**src/rtl/axi_lite_mem_arbiter.sv**
```systemverilog
// Round-robin arbiter sharing one AXI-lite master between the fetch port (0) and load/store port (1).
// One transaction in flight at a time; all requester and AXI outputs come straight from registers.
module axi_lite_mem_arbiter #(
    parameter int ADDR_W = 64,
    parameter int DATA_W = 64,
    parameter int STRB_W = DATA_W / 8
) (
    input  logic              clk,
    input  logic              rst,
    // port 0 (instruction fetch)
    input  logic              p0_req,
    input  logic              p0_we,
    input  logic [ADDR_W-1:0] p0_addr,
    input  logic [DATA_W-1:0] p0_wdata,
    input  logic [STRB_W-1:0] p0_wstrb,
    output logic              p0_gnt,
    output logic              p0_done,
    output logic [DATA_W-1:0] p0_rdata,
    output logic              p0_err,
    // port 1 (load/store)
    input  logic              p1_req,
    input  logic              p1_we,
    input  logic [ADDR_W-1:0] p1_addr,
    input  logic [DATA_W-1:0] p1_wdata,
    input  logic [STRB_W-1:0] p1_wstrb,
    output logic              p1_gnt,
    output logic              p1_done,
    output logic [DATA_W-1:0] p1_rdata,
    output logic              p1_err,
    // AXI-lite master
    output logic [ADDR_W-1:0] m_awaddr,
    output logic              m_awvalid,
    input  logic              m_awready,
    output logic [DATA_W-1:0] m_wdata,
    output logic [STRB_W-1:0] m_wstrb,
    output logic              m_wvalid,
    input  logic              m_wready,
    input  logic [1:0]        m_bresp,
    input  logic              m_bvalid,
    output logic              m_bready,
    output logic [ADDR_W-1:0] m_araddr,
    output logic              m_arvalid,
    input  logic              m_arready,
    input  logic [DATA_W-1:0] m_rdata,
    input  logic [1:0]        m_rresp,
    input  logic              m_rvalid,
    output logic              m_rready
);

    typedef enum logic [2:0] {IDLE, RADDR, RDATA, WADDR, WRESP, DONE} state_t;

    state_t              state_reg;
    logic                rr_ptr_reg;
    logic                winner_reg;
    logic [ADDR_W-1:0]   addr_reg;
    logic [DATA_W-1:0]   wdata_reg;
    logic [STRB_W-1:0]   wstrb_reg;
    logic [DATA_W-1:0]   rdata_reg;
    logic                err_reg;
    logic                awvalid_reg;
    logic                wvalid_reg;
    logic                arvalid_reg;
    logic                rready_reg;
    logic                bready_reg;
    logic [1:0]          gnt_reg;
    logic [1:0]          done_reg;
    logic [1:0]          port_err_reg;
    logic [DATA_W-1:0]   port_rdata_reg [2];

    logic [1:0]          req_vec;
    logic                winner_next;
    logic                sel_we;
    logic [ADDR_W-1:0]   sel_addr;
    logic [DATA_W-1:0]   sel_wdata;
    logic [STRB_W-1:0]   sel_wstrb;
    logic                aw_fin;
    logic                w_fin;

    always_comb begin
        req_vec     = {p1_req, p0_req};
        // With a single requester it wins outright; on contention rr_ptr picks.
        winner_next = (req_vec == 2'b11) ? rr_ptr_reg : req_vec[1];
        sel_we      = winner_next ? p1_we    : p0_we;
        sel_addr    = winner_next ? p1_addr  : p0_addr;
        sel_wdata   = winner_next ? p1_wdata : p0_wdata;
        sel_wstrb   = winner_next ? p1_wstrb : p0_wstrb;
        // A channel is finished once its valid has dropped or is handshaking now.
        aw_fin      = !awvalid_reg || m_awready;
        w_fin       = !wvalid_reg  || m_wready;
    end

    always_ff @(posedge clk) begin
        if (rst) begin
            state_reg    <= IDLE;
            rr_ptr_reg   <= 1'b0;
            winner_reg   <= 1'b0;
            addr_reg     <= '0;
            wdata_reg    <= '0;
            wstrb_reg    <= '0;
            rdata_reg    <= '0;
            err_reg      <= 1'b0;
            awvalid_reg  <= 1'b0;
            wvalid_reg   <= 1'b0;
            arvalid_reg  <= 1'b0;
            rready_reg   <= 1'b0;
            bready_reg   <= 1'b0;
            gnt_reg      <= '0;
            done_reg     <= '0;
            port_err_reg <= '0;
            for (int i = 0; i < 2; i++) port_rdata_reg[i] <= '0;
        end else begin
            gnt_reg      <= '0;
            done_reg     <= '0;
            port_err_reg <= '0;
            for (int i = 0; i < 2; i++) port_rdata_reg[i] <= '0;

            case (state_reg)
                IDLE: begin
                    if (|req_vec) begin
                        winner_reg           <= winner_next;
                        addr_reg             <= sel_addr;
                        wdata_reg            <= sel_wdata;
                        wstrb_reg            <= sel_wstrb;
                        gnt_reg[winner_next] <= 1'b1;
                        rr_ptr_reg           <= ~winner_next;
                        if (sel_we) begin
                            awvalid_reg <= 1'b1;
                            wvalid_reg  <= 1'b1;
                            state_reg   <= WADDR;
                        end else begin
                            arvalid_reg <= 1'b1;
                            state_reg   <= RADDR;
                        end
                    end
                end
                RADDR: begin
                    if (m_arready) begin
                        arvalid_reg <= 1'b0;
                        rready_reg  <= 1'b1;
                        state_reg   <= RDATA;
                    end
                end
                RDATA: begin
                    if (m_rvalid) begin
                        rdata_reg  <= m_rdata;
                        err_reg    <= (m_rresp != 2'b00);
                        rready_reg <= 1'b0;
                        state_reg  <= DONE;
                    end
                end
                WADDR: begin
                    if (awvalid_reg && m_awready) awvalid_reg <= 1'b0;
                    if (wvalid_reg && m_wready)   wvalid_reg  <= 1'b0;
                    if (aw_fin && w_fin) begin
                        bready_reg <= 1'b1;
                        state_reg  <= WRESP;
                    end
                end
                WRESP: begin
                    if (m_bvalid) begin
                        err_reg    <= (m_bresp != 2'b00);
                        rdata_reg  <= '0;
                        bready_reg <= 1'b0;
                        state_reg  <= DONE;
                    end
                end
                DONE: begin
                    done_reg[winner_reg]       <= 1'b1;
                    port_rdata_reg[winner_reg] <= rdata_reg;
                    port_err_reg[winner_reg]   <= err_reg;
                    state_reg                  <= IDLE;
                end
                default: state_reg <= IDLE;
            endcase
        end
    end

    assign p0_gnt    = gnt_reg[0];
    assign p1_gnt    = gnt_reg[1];
    assign p0_done   = done_reg[0];
    assign p1_done   = done_reg[1];
    assign p0_rdata  = port_rdata_reg[0];
    assign p1_rdata  = port_rdata_reg[1];
    assign p0_err    = port_err_reg[0];
    assign p1_err    = port_err_reg[1];

    assign m_awaddr  = addr_reg;
    assign m_awvalid = awvalid_reg;
    assign m_wdata   = wdata_reg;
    assign m_wstrb   = wstrb_reg;
    assign m_wvalid  = wvalid_reg;
    assign m_bready  = bready_reg;
    assign m_araddr  = addr_reg;
    assign m_arvalid = arvalid_reg;
    assign m_rready  = rready_reg;

endmodule

```
**config.mk**
```make
export PLATFORM = ihp-sg13g2
export DESIGN_NAME = axi_lite_mem_arbiter
export DESIGN_NICKNAME = d
export VERILOG_FILES = /design/src/rtl/axi_lite_mem_arbiter.sv
export SDC_FILE = /design/constraint.sdc
export NUM_CORES = 1
export LEC_CHECK = 0
export BUFFER_PORTS_ARGS = -buffer_cell sg13g2_buf_2
export CORE_MARGIN = 35
export CORE_UTILIZATION = 41
export DETAILED_ROUTE_END_ITERATION = 8
export GPL_TIMING_DRIVEN = 0
export PLACE_DENSITY = 0.75
export SETUP_SLACK_MARGIN = 0.2
export SYNTH_ARGS = -nofsm -noshare
export SYNTH_HDL_FRONTEND = slang
export SYNTH_SLANG_ARGS = --single-unit
```
**constraint.sdc**
```tcl
create_clock -name clk -period 3 [get_ports clk]
set_clock_uncertainty 0.2 [all_clocks]
set_input_delay 0.6 -clock clk [delete_from_list [all_inputs] [get_ports clk]]
set_output_delay 0.6 -clock clk [all_outputs]
set_load 0.03 [all_outputs]
```
Word level (Yosys, flattened, before mapping). Memories as Yosys holds them, arrays and structs flattened. Cells that the tools add are included.

Register bits: 217. Bits in latches: 0. Bits in writable memories: 128. Memory bits (read-only): 0. Input port bits: 351. Output and inout port bits: 339. Word-level logic and storage cells: 117. Memories kept: 1.

$add $sub $neg: 0. $mul: 0. Div/mod/pow operators: 0. $lt $le $gt $ge: 4. Eq/ne operators: 15. Shift-type cells: 0. Multiplexer cells: 46. Bitwise operators: 7. Reductions and logical operators: 28.

Memory list: port_rdata_reg (depth 2, bits a word 64, read ports 2, clocked after memory_dff 0, wr ports 3, line 68) `logic [DATA_W-1:0] port_rdata_reg [2];`.

Operators with widths (count): 64-bit two-way mux (6); 64-bit one-hot mux with 2 select lines (1); 1-bit two-way mux (23); 2-bit != test, second input constant (9); 3-bit two-way mux (5); 3-bit one-hot mux with 5 select lines (1); 2-bit nonzero test (7); 1-bit one-hot mux with 2 select lines (6); 4-bit AND reduction (3); 3-bit AND reduction (3); 8-bit two-way mux (1); 3-bit by 2-bit equality test with 1-bit output, second input constant (2); 3-bit equality test, second input constant (2); 1-bit logical AND (5); 5-bit AND reduction (1); 1-bit by 2-bit less-than comparator with 1-bit output, second input constant (2); 1-bit NOT (4); 2-bit OR reduction (2); 3-bit by 1-bit equality test with 1-bit output, second input constant (1); 3-bit logical NOT (1); 3-bit OR reduction (1); 2-bit AND (1); 1-bit demux with 1-bit select (2); 2-bit equality test, second input constant (1); other kinds (6) (10).

Depth between registers and ports, before layout. Gate-level depths: netlist (run 1).

Depth after elaboration: 6. Gate-level depth with buffers: 9. Depth with buffers taken out: 5.

Worst setup path before layout (run 1). Ideal clock, no wire load.

Path kind: input port to flip-flop. From: input port p0_req. To: register wdata_reg[26], in the netlist m_wdata[26]. Data arrival time: 1265 ps. Required time: 2674 ps. Path slack: 1409 ps. Stages on the path: 8. Cell sequence: nand2b_1 > nand2_1 > buf_2 > buf_8 > buf_4 > mux2_1 > nor2_1 > nor3_1.

Cells in the longest elaborated chain, start to end: 3. Elaborated cells between the ends (all ways): 5.

Ends and longest elaborated chain: from (decl) (line 11) `input logic p0_req,`; 2-bit equality test (line 82) `winner_next = (req_vec == 2'b11) ? rr_ptr_reg : req_vec[1];`; 1-bit two-way mux (line 82); 64-bit two-way mux (line 85) `sel_wdata = winner_next ? p1_wdata : p0_wdata;`; to (signal assigned) (line 122) `wdata_reg <= sel_wdata;`; to (decl) (line 56) `logic [DATA_W-1:0] wdata_reg;`.

Several ways; a longest one is shown, not always the timed one. A chain may end at the register's enable or synchronous reset.

Worst setup path after layout (run 1).
From: input port p0_req. To: register wstrb_reg[6], in the netlist m_wstrb[6].

Cells in the longest elaborated chain, start to end: 3. Elaborated cells between the ends (all ways): 5.

Ends and longest elaborated chain: 2-bit equality test (line 82); 1-bit two-way mux (line 82); 8-bit two-way mux (line 86) `sel_wstrb = winner_next ? p1_wstrb : p0_wstrb;`; to (signal assigned) (line 123) `wstrb_reg <= sel_wstrb;`; to (decl) (line 57) `logic [STRB_W-1:0] wstrb_reg;`.

Several ways; a longest one is shown, not always the timed one.

==> results.md, run 1 <==
- Outcome: finished, final reports clean
- Die ar.: 111000 µm²
- Mux contribution to synthesized area: 8.74%
- DP HPWL: approximately 86 mm
- Crit path kind: input pin to register
- Core Footprint: 67400 µm²
- DRT iter0 DRCs: 881
- Row count: 68
- Synthesized cell area: 28200 µm²
- Via/cell ratio: 5.31
- Tap Cells: 0
- Buffers added on ports: 688
- CTS sink count: 345
- WL final: 99.9 mm
- Worst Hold Launch: rdata_reg[10]$_SDFFE_PP0P_
- Die Y: about 330 µm
- Yosys reg bits: 345
- Synth-to-Final Area Change: 42.3%
- Mapped Cells: 1467
- Crit end category: register
- # H-tree levels: 3
- Design area: approximately 40000 µm²
- Synth unique cells: 28
- Cts bufs inserted: 53
- Vias in the first global route: 14722
- Setup violators final: 0
- Reg-to-Reg Start: state_reg[1]$_SDFFE_PP0P_
- HP Class: register to register
- Post-route setup TNS: 0 ns
- P per Cell Area: 419 nW/µm²
- Gpl congestion: ~0.67
- Initial antenna violation count: 0
- Biggest area consumer among synthesized cells: dfrbpq_1
- Peak supply drop: 7.33 mV
- Clock Tree Root: buf_8
- Top_reg_cell synth: dfrbpq_1
- First-pass GRT wire length: roughly 130 mm
- Antenna diodes: 0
- DR vias: 14139
- P_leak: 2.00 µW
- Setup repair bufs after CTS: 0
- Post_cts resized: 0
- Insertion delay to the later sink of the worst-skew pair: 0.32 ns
- Largest family of logic cells by synthesized area: simple AND/OR/NAND/NOR gates
- XOR/XNOR share of the synthesized area: 0%
- FF-to-FF path depth: 12
- Syn Area/Cell: 19.2 µm²
- Slew Limit Fails: 0
- CP required: 2.99 ns
- RSZ-0062 raised after global routing: false
- CTS max path bufs: 3
- Achievable Freq: 0.444 GHz
- Max cap viols: 0
- Worst slack, placed: 0.453 ns
- Die width: approximately 330 µm
- DR pass1 iterations: 5
- CP max FO: 8
- Fin crit share: around three quarters
- Util after Layout: 59.6%
- TritonCTS clock tree: built
- Hold Vio Cnt, Final: 0
- Start point of the critical path: p0_req
- Hold_ws: 0.0757 ns
- Starting Density: 41.9%
- Total Nets Final: ~3000
- Relative slew slack: 80.9%
- Layout cell share with drive strength beyond 1: 31.4%
- # DRC: 0
- Compound-Gate Fraction of Synth Area: between 2 and 3%
- I/O Pins: 690
- Sequential share of the synthesized area: 59.9%
- Post-synth top area share: 59.9%
- Gr usage total: ~11%
- Antenna viol nets, final: 0
- Routed WL per cell: 37.5 µm
- Yosys warnings: 1
- Most frequent cell after synthesis: dfrbpq_1
- CP Launch Type: input pin
- Largest net degree at the start of global routing: 9
- Placed Area: 37700 µm²
- WHS Path Cells: 1
- Worst-Margin Slew: 0.479 ns
- Clock slew at the register clock pins of the worst setup and hold paths: 0.03 ns
- Max-fanout violation count: 0
- Max reg flops: around 130
- Cts-stage hold buffer count: 0
- Synth cell count leaders: dfrbpq_1, nor2_1, nor3_1
- Worst Path Arrival: 2.24 ns
- Grt ovf: 0
- Simple-Gate Fraction of Synth Area: between 20% and 30%
- Setup WS post-layout: 0.749 ns
- Minimum clock period: 2.25 ns
- Ranking of synthesized cells by area: dfrbpq_1, mux2_1, nor2_1, nor3_1, and2_1
per-layer routing:
metal / part of all wire (%) / GRT usage [%] / wire (µm) / vias up
Metal1: - / - / - / 7095
Metal2: 48 / 24.9 / 47500 / 6707
Metal3: 50 / 20.1 / 49500 / 329
Metal4: 2.7 / 0.278 / 2740 / 8
Metal5: 0.13 / 0.0580 / 131 / -
cells by family (layout without fill, tap and decap cells):
logic type             count (synthesis)  count (layout)
multiplexers                         136             136
AND/OR/NAND/NOR                      712             712
other                                  1             345
buffers and inverters                185            1037
flip-flops                           345             345
AO/OA/AOI/OAI                         88              88
power breakdown:
part	switching (µW)	internal, µW
Sequential	437	7450
Combinational	3100	1920
Clock	1360	2580
layout by cell type, fill, tap and decap left out:
cell type    n
inv_1        8
and3_1       2
nand2b_1     6
nor2_1     283
buf_8       55
buf_1      200
nand3_1     67
nor2_2       4
nand2b_2     1
nor2b_1      5
or4_1        1
a21o_1       2
nor2b_2      2
dfrbpq_1   345
tiehi      345
buf_16      49
nand2_1     68
or3_1        1
o21ai_1      7
a221oi_1     2
mux2_1     136
nor3_1     138
a21oi_1     75
buf_4        5
buf_2      720
and2_1     132
nand3b_1     1
or2_1        1
a22oi_1      2
metrics by stage:
step / std cells / power (µW)
global route: 2663 / 17400
detailed placement: 2604 / 12900
floorplan: 1811 / 10800
global placement: 2499 / 12600
CTS: 2663 / 16800
finish: 2663 / 16800
final cells by class:
cell class	instances	area, µm²
plain buffers	178	2140
clock buffers	58	2430
clock inverters	1	5.44
fillers	3433	27200
inverters	7	38.1
multi-input cells	936	9150
flip-flops and latches	345	16900
tie cells	345	2500
repair buffers	793	7000
path summary, 6_finish.rpt:
kind,endpoint,slack [ns]
worst max-delay path,m_wstrb[6]$_SDFFE_PP0P_,0.75
worst max register to register,m_araddr[33]$_SDFFE_PP0P_,0.76
worst min-delay path,port_rdata_reg[0][10]$_SDFF_PN0_,0.08
worst min register to register,port_rdata_reg[0][10]$_SDFF_PN0_,0.08
worst max-delay path, stage by stage:
cell and delay [ns]:
buf_2 0.07, nand2b_1 0.12, nand2_1 0.07, buf_2 0.12, buf_8 0.10, buf_1 0.36, buf_8 0.18, buf_1 0.22
mux2_1 0.25, nor2_1 0.09, nor3_1 0.06
(Power assumes the default switching activity.)
==> inputs of run 2 (changes only) <==
==> constraint.sdc (replaced) <==
create_clock -name clk -period 2.3 [get_ports clk]
set_clock_uncertainty 0.2 [all_clocks]
set_input_delay 0.46 -clock clk [delete_from_list [all_inputs] [get_ports clk]]
set_output_delay 0.46 -clock clk [all_outputs]
set_load 0.03 [all_outputs]
==> results.md, run 2 (same netlist as run 1, synthesis figures left out) <==
- Outcome: finished, final reports clean (unchanged)
- Gpl congestion: 0.667 (unchanged)
- Antenna viol nets, final: 0 (unchanged)
- CP required: 2.29 ns (was 2.99 ns)
- First-pass GRT wire length: 134 mm (about the same)
- Reg-to-Reg Start: state_reg[1]$_SDFFE_PP0P_ (unchanged)
- RSZ-0062 raised after global routing: false (unchanged)
- WL final: 99.9 mm (about the same)
- Worst Hold Launch: rdata_reg[10]$_SDFFE_PP0P_ (unchanged)
- CP max FO: 8 (unchanged)
- Highest Signal Layer: Metal5 (unchanged)
- Die ar.: 111000 µm² (unchanged)
- Max-fanout violation count: 0 (unchanged)
- Largest net degree at the start of global routing: 9 (unchanged)
- Post_cts resized: 2 (was 0)
- HP Class: register to register (unchanged)
- Most frequent cells in the layout: buf_2, dfrbpq_1, tiehi, nor2_1, buf_1 (unchanged)
- Clock Tree Root: buf_8 (unchanged)
- Worst Path Arrival: 1.96 ns (was 2.24 ns)
- Achievable Freq: around 0.5 GHz
- Crit-path slowest cell: buf_1 (unchanged)
- Max reg flops: 128 (unchanged)
- Hold_ws: 0.0757 ns (about the same)
- Grt ovf: 0 (unchanged)
- Antenna diodes: 0 (unchanged)
- Setup violators final: 0 (unchanged)
- DR vias: 14174 (was 14139)
- Initial antenna violation count: 0 (unchanged)
- DRT iter0 DRCs: 878 (was 881)
- CTS sink count: 345 (unchanged)
- Start point of the critical path: state_reg[1]$_SDFFE_PP0P_ (was p0_req)
- Commonest non-fill, non-tap cell in the layout: buf_2 (unchanged)
- P_leak: 2.00 µW (about the same)
- Fin crit share: a little under nine tenths
- I/O Pins: 690 (unchanged)
- Slew Limit Fails: 0 (unchanged)
- Minimum clock period: 1.97 ns
- Fill cell count: 3433 (unchanged)
- DR WL Metal3: 49.5 mm (about the same)
- Worst slack, placed: -0.107 ns (was 0.453 ns)
- CTS max path bufs: 3 (unchanged)
- Post-route setup TNS: 0 ns (unchanged)
- Clock slew at the register clock pins of the worst setup and hold paths: 0.03 ns (about the same)
- CP Launch Type: register (was input pin)
- TritonCTS clock tree: built (unchanged)
- # DRC: 0 (unchanged)
- Insertion delay to the later sink of the worst-skew pair: 0.32 ns (about the same)
- WL Metal4: 2.70 mm (was 2.74 mm)
- Via/cell ratio: 5.32 (was 5.31)
- Metal2 wire length: 47.6 mm (was 47.5 mm)
- Design area: 40200 µm² (about the same)
- CP Cell Sequence: buf_8, buf_1, or4_1, buf_2, buf_2, buf_1, buf_2, buf_1, nor2_1, nor3_1 (was buf_2, nand2b_1, nand2_1, buf_2, buf_8, buf_1, buf_8, buf_1, mux2_1, nor2_1, nor3_1)
- Core Footprint: 67400 µm² (unchanged)
- Vias in the first global route: 14721 (was 14722)
- Hold Vio Cnt, Final: 0 (unchanged)
- # H-tree levels: 3 (unchanged)
- Setup WS post-layout: 0.330 ns (was 0.749 ns)
- Worst path max stage delay: 0.27 ns (was 0.36 ns)
- Buffers added on ports: 688 (unchanged)
- Tap Cells: 0 (unchanged)
- Row count: 68 (unchanged)
- Setup repair bufs after CTS: 0 (unchanged)
- Starting Density: 41.9% (unchanged)
- Crit path kind: register to register (was input pin to register)
- Worst-Margin Slew: 0.304 ns (was 0.479 ns)
- Synth-to-Final Area Change: 42.4% (was 42.3%)
- Crit end category: register (unchanged)
- Gr usage total: 11.2% (about the same)
- Cts-stage hold buffer count: 0 (unchanged)
- Die Y: 332 µm (unchanged)
- Max cap viols: 0 (unchanged)
- P per Cell Area: 546 nW/µm² (was 419 nW/µm²)
- Buf/Inv on CP: 7 (was 6)
- Crit path max-delay family: buffers and inverters (unchanged)
- Peak supply drop: 9.56 mV (was 7.33 mV)
- Placed Area: 37700 µm² (unchanged)
- DP HPWL: 86.5 mm (unchanged)
- Total Nets Final: 3010 (unchanged)
- Die width: 332 µm (unchanged)
- Cts bufs inserted: 53 (unchanged)
- Layout cell share with drive strength beyond 1: 31.7% (was 31.4%)
- DR pass1 iterations: 5 (unchanged)
- Relative slew slack: 87.9% (was 80.9%)
- Routed WL per cell: 37.5 µm (about the same)
run 2: cell types whose count changed in the layout (fill, tap and decap cells not counted):
cell / change
buf_1: -7
buf_2: +6
buf_4: +1
run 2: power by group:
group | internal (µW) | total (µW) | switching (µW)
Clock | 3370 | 5130 | 1760
Sequential | 9720 | 10300 | 571
Combinational | 2500 | 6540 | 4040
Total | 15600 | 22000 | 6380
run 2: final timing paths:
| check | to | slack (ns) | depth (start not counted) |
|---|---|---|---|
| worst min register to register | port_rdata_reg[0][10]$_SDFF_PN0_ | 0.08 | 1 |
| worst max register to register | m_wdata[14]$_SDFFE_PP0P_ | 0.33 | 10 |
| worst max-delay path | m_wdata[14]$_SDFFE_PP0P_ | 0.33 | 10 |
| worst min-delay path | port_rdata_reg[0][10]$_SDFF_PN0_ | 0.08 | 1 |
run 2: layout make-up:
cell class | count | area, µm² | share of cell area, %
flip-flops and latches | 345 | 16900 | 42.1
clock inverters | 1 | 5.44 | 0.0135
multi-input cells | 936 | 9150 | 22.8
clock buffers | 58 | 2430 | 6.06
plain buffers | 178 | 2140 | 5.32
repair buffers | 793 | 7020 | 17.5
tie cells | 345 | 2500 | 6.23
inverters | 7 | 38.1 | 0.0948
run 2: routing by layer:
metal	global-route usage, %	vias up
Metal4	0.278	10
Metal5	0.0580	-
Metal3	20.1	324
Metal2	24.9	6741
Metal1	-	7099
run 2: through the flow:
step / total power [µW] / utilization (%) / cells
3_5_place_dp: 16800 / 56.0 / 2604
4_1_cts: 21900 / 59.6 / 2663
6_report: 22000 / 59.7 / 2663
3_3_place_gp: 16400 / 54.9 / 2499
5_1_grt: 22700 / 59.7 / 2663
2_1_floorplan: 14100 / - / 1811
==> inputs of run 3 (changes only) <==
--- a/config.mk
+++ b/config.mk
@@ -10,7 +10,7 @@
 export CORE_UTILIZATION = 41
 export DETAILED_ROUTE_END_ITERATION = 8
 export GPL_TIMING_DRIVEN = 0
-export PLACE_DENSITY = 0.75
+export PLACE_DENSITY = 0.73
 export SETUP_SLACK_MARGIN = 0.2
 export SYNTH_ARGS = -nofsm -noshare
 export SYNTH_HDL_FRONTEND = slang
==> results.md, run 3 (same netlist as run 1, synthesis figures left out) <==
- Die Y: 332 µm (unchanged)
- CTS max path bufs: 3 (unchanged)
- Grt ovf: 0 (unchanged)
- # DRC: 0 (unchanged)
- CP Launch Type: register (unchanged)
- Tap Cells: 0 (unchanged)
- HP Class: register to register (unchanged)
- Die width: 332 µm (unchanged)
- TritonCTS clock tree: built (unchanged)
- DRT iter0 DRCs: 659 (was 878)
- Insertion delay to the later sink of the worst-skew pair: 0.32 ns (about the same)
- Achievable Freq: 0.504 GHz (was 0.508 GHz)
- First-pass GRT wire length: 135 mm (was 134 mm)
- Multi-input logic area: 9150 µm² (unchanged)
- Crit path kind: register to register (unchanged)
- Routed WL per cell: 37.6 µm (was 37.5 µm)
- P_leak: 1.99 µW (was 2.00 µW)
- # H-tree levels: 3 (unchanged)
- Core Footprint: 67400 µm² (unchanged)
- Clock Tree Root: buf_8 (unchanged)
- Starting Density: 41.9% (unchanged)
- P per Cell Area: 546 nW/µm² (about the same)
- Sequential cell area: 16900 µm² (unchanged)
- Buffers added on ports: 688 (unchanged)
- Most used cell, CP: buf_8
- Largest net degree at the start of global routing: 9 (unchanged)
- Crit end category: register (unchanged)
- Total Nets Final: 3010 (unchanged)
- Outcome: finished, final reports clean (unchanged)
- Gr usage total: 11.3% (was 11.2%)
- Hold Vio Cnt, Final: 0 (unchanged)
- Worst Path Arrival: 1.97 ns (was 1.96 ns)
- Slew Limit Fails: 0 (unchanged)
- DR vias: 13991 (was 14174)
- CTS sink count: 345 (unchanged)
- Commonest non-fill, non-tap cell in the layout: buf_2 (unchanged)
- WL final: 100 mm (was 99.9 mm)
- Vias in the first global route: 14724 (was 14721)
- Crit path max-delay family: buffers and inverters (unchanged)
- CP max FO: 8 (unchanged)
- CP Cell Sequence: buf_8, buf_1, nor2b_2, a22oi_1, nor2_2, buf_8, buf_2, buf_8, buf_1, nand3_1, a21oi_1 (was buf_8, buf_1, or4_1, buf_2, buf_2, buf_1, buf_2, buf_1, nor2_1, nor3_1)
- Fin crit share: 86.3% (was 85.7%)
- Fill cell count: 3491 (was 3433)
- Total power: 21900 µW (was 22000 µW)
- DR pass1 iterations: 4 (was 5)
- Buf/Inv on CP: 6 (was 7)
- RSZ-0062 raised after global routing: false (unchanged)
- Die ar.: 111000 µm² (unchanged)
- Max reg flops: 128 (unchanged)
- Cts bufs inserted: 53 (unchanged)
- Final std cells w/o fill: 2663 (unchanged)
- Relative slew slack: 87.5% (was 87.9%)
- Hold_ws: 0.0756 ns (was 0.0757 ns)
- Setup repair bufs after CTS: 0 (unchanged)
- Post-route setup TNS: 0 ns (unchanged)
- Layout cell share with drive strength beyond 1: 31.7% (unchanged)
- Via/cell ratio: 5.25 (was 5.32)
- Cts-stage hold buffer count: 0 (unchanged)
- Cells after DPL: 2604 (unchanged)
- Peak supply drop: 14.2 mV (was 9.56 mV)
- Setup violators final: 0 (unchanged)
- Synth-to-Final Area Change: 42.3% (was 42.4%)
- Util after Layout: 59.7% (about the same)
- DP HPWL: 87.5 mm (was 86.5 mm)
- Row count: 68 (unchanged)
- CP required: 2.28 ns (was 2.29 ns)
- Worst path max stage delay: 0.18 ns (was 0.27 ns)
- Worst-Margin Slew: 0.313 ns (was 0.304 ns)
- Antenna diodes: 0 (unchanged)
- Antenna viol nets, final: 0 (unchanged)
- Gpl congestion: 0.661 (was 0.667)
- Crit-path slowest cell: dfrbpq_1 (was buf_1)
- Minimum clock period: 1.99 ns (was 1.97 ns)
- Max cap viols: 0 (unchanged)
- Initial antenna violation count: 0 (unchanged)
- Max-fanout violation count: 0 (unchanged)
- Most frequent cells in the layout: buf_2, dfrbpq_1, tiehi, nor2_1, buf_1 (unchanged)
- I/O Pins: 690 (unchanged)
- Clock slew at the register clock pins of the worst setup and hold paths: 0.03 ns (about the same)
==> run 3: cell count changes in the layout (fill, tap and decap cells not counted) <==
cell   change
buf_4      -1
buf_2      +1
==> run 3: what timing repair did <==
action | CTS | global route
gates resized for setup | 3 | 4
setup endpoints to repair | 36 | 61
pin swaps | 0 | 0
==> run 3: stage by stage <==
step / setup slack (ns) / area [µm²]
after CTS: 0.204 / 40200
after global routing: 0.215 / 40200
after detailed placement: -0.178 / 37700
final: 0.314 / 40200
after global placement: 0.528 / 37000
after floorplan: 0.849 / 30700
==> run 3: power breakdown <==
group	switching (µW)	total (µW)	internal, µW
Clock	1750	5120	3370
Combinational	4040	6540	2500
Sequential	566	10300	9720
==> run 3: worst register-to-register path, delay by kind of cell, from the launching register on <==
family	cells	stage delay (ns)
AND/OR/NAND/NOR	3	0.44
buffers and inverters	6	0.81
AO/OA/AOI/OAI	2	0.22
flip-flops	1	0.18
==> run 3: path summary, 6_finish.rpt <==
| check | from | endpoint | slack, ns | cells past startpoint |
|---|---|---|---|---|
| worst min-delay path | rdata_reg[16]$_SDFFE_PP0P_ | port_rdata_reg[0][16]$_SDFF_PN0_ | 0.08 | 1 |
| worst max-delay path | state_reg[1]$_SDFFE_PP0P_ | rdata_reg[51]$_SDFFE_PP0P_ | 0.31 | 11 |
| worst max register to register | state_reg[1]$_SDFFE_PP0P_ | rdata_reg[51]$_SDFFE_PP0P_ | 0.31 | 11 |
| worst min register to register | rdata_reg[16]$_SDFFE_PP0P_ | port_rdata_reg[0][16]$_SDFF_PN0_ | 0.08 | 1 |
==> run 3: cell type report <==
class	count	area share, %
Buffer	178	5.32
Clock buffer	58	6.06
Clock inverter	1	0.0135
Inverter	7	0.0948
Multi-Input combinational cell	936	22.8
Sequential cell	345	42.1
Tie cell	345	6.23
Timing Repair Buffer	793	17.5
==> run 3: per-layer routing <==
layer / wire (µm) / GRT usage, % / vias up
Metal2: 47600 / 24.3 / 6618
Metal3: 50400 / 20.8 / 277
Metal4: 2080 / 0.305 / 2
Metal5: 48 / 0 / -
Metal1: - / - / 7094
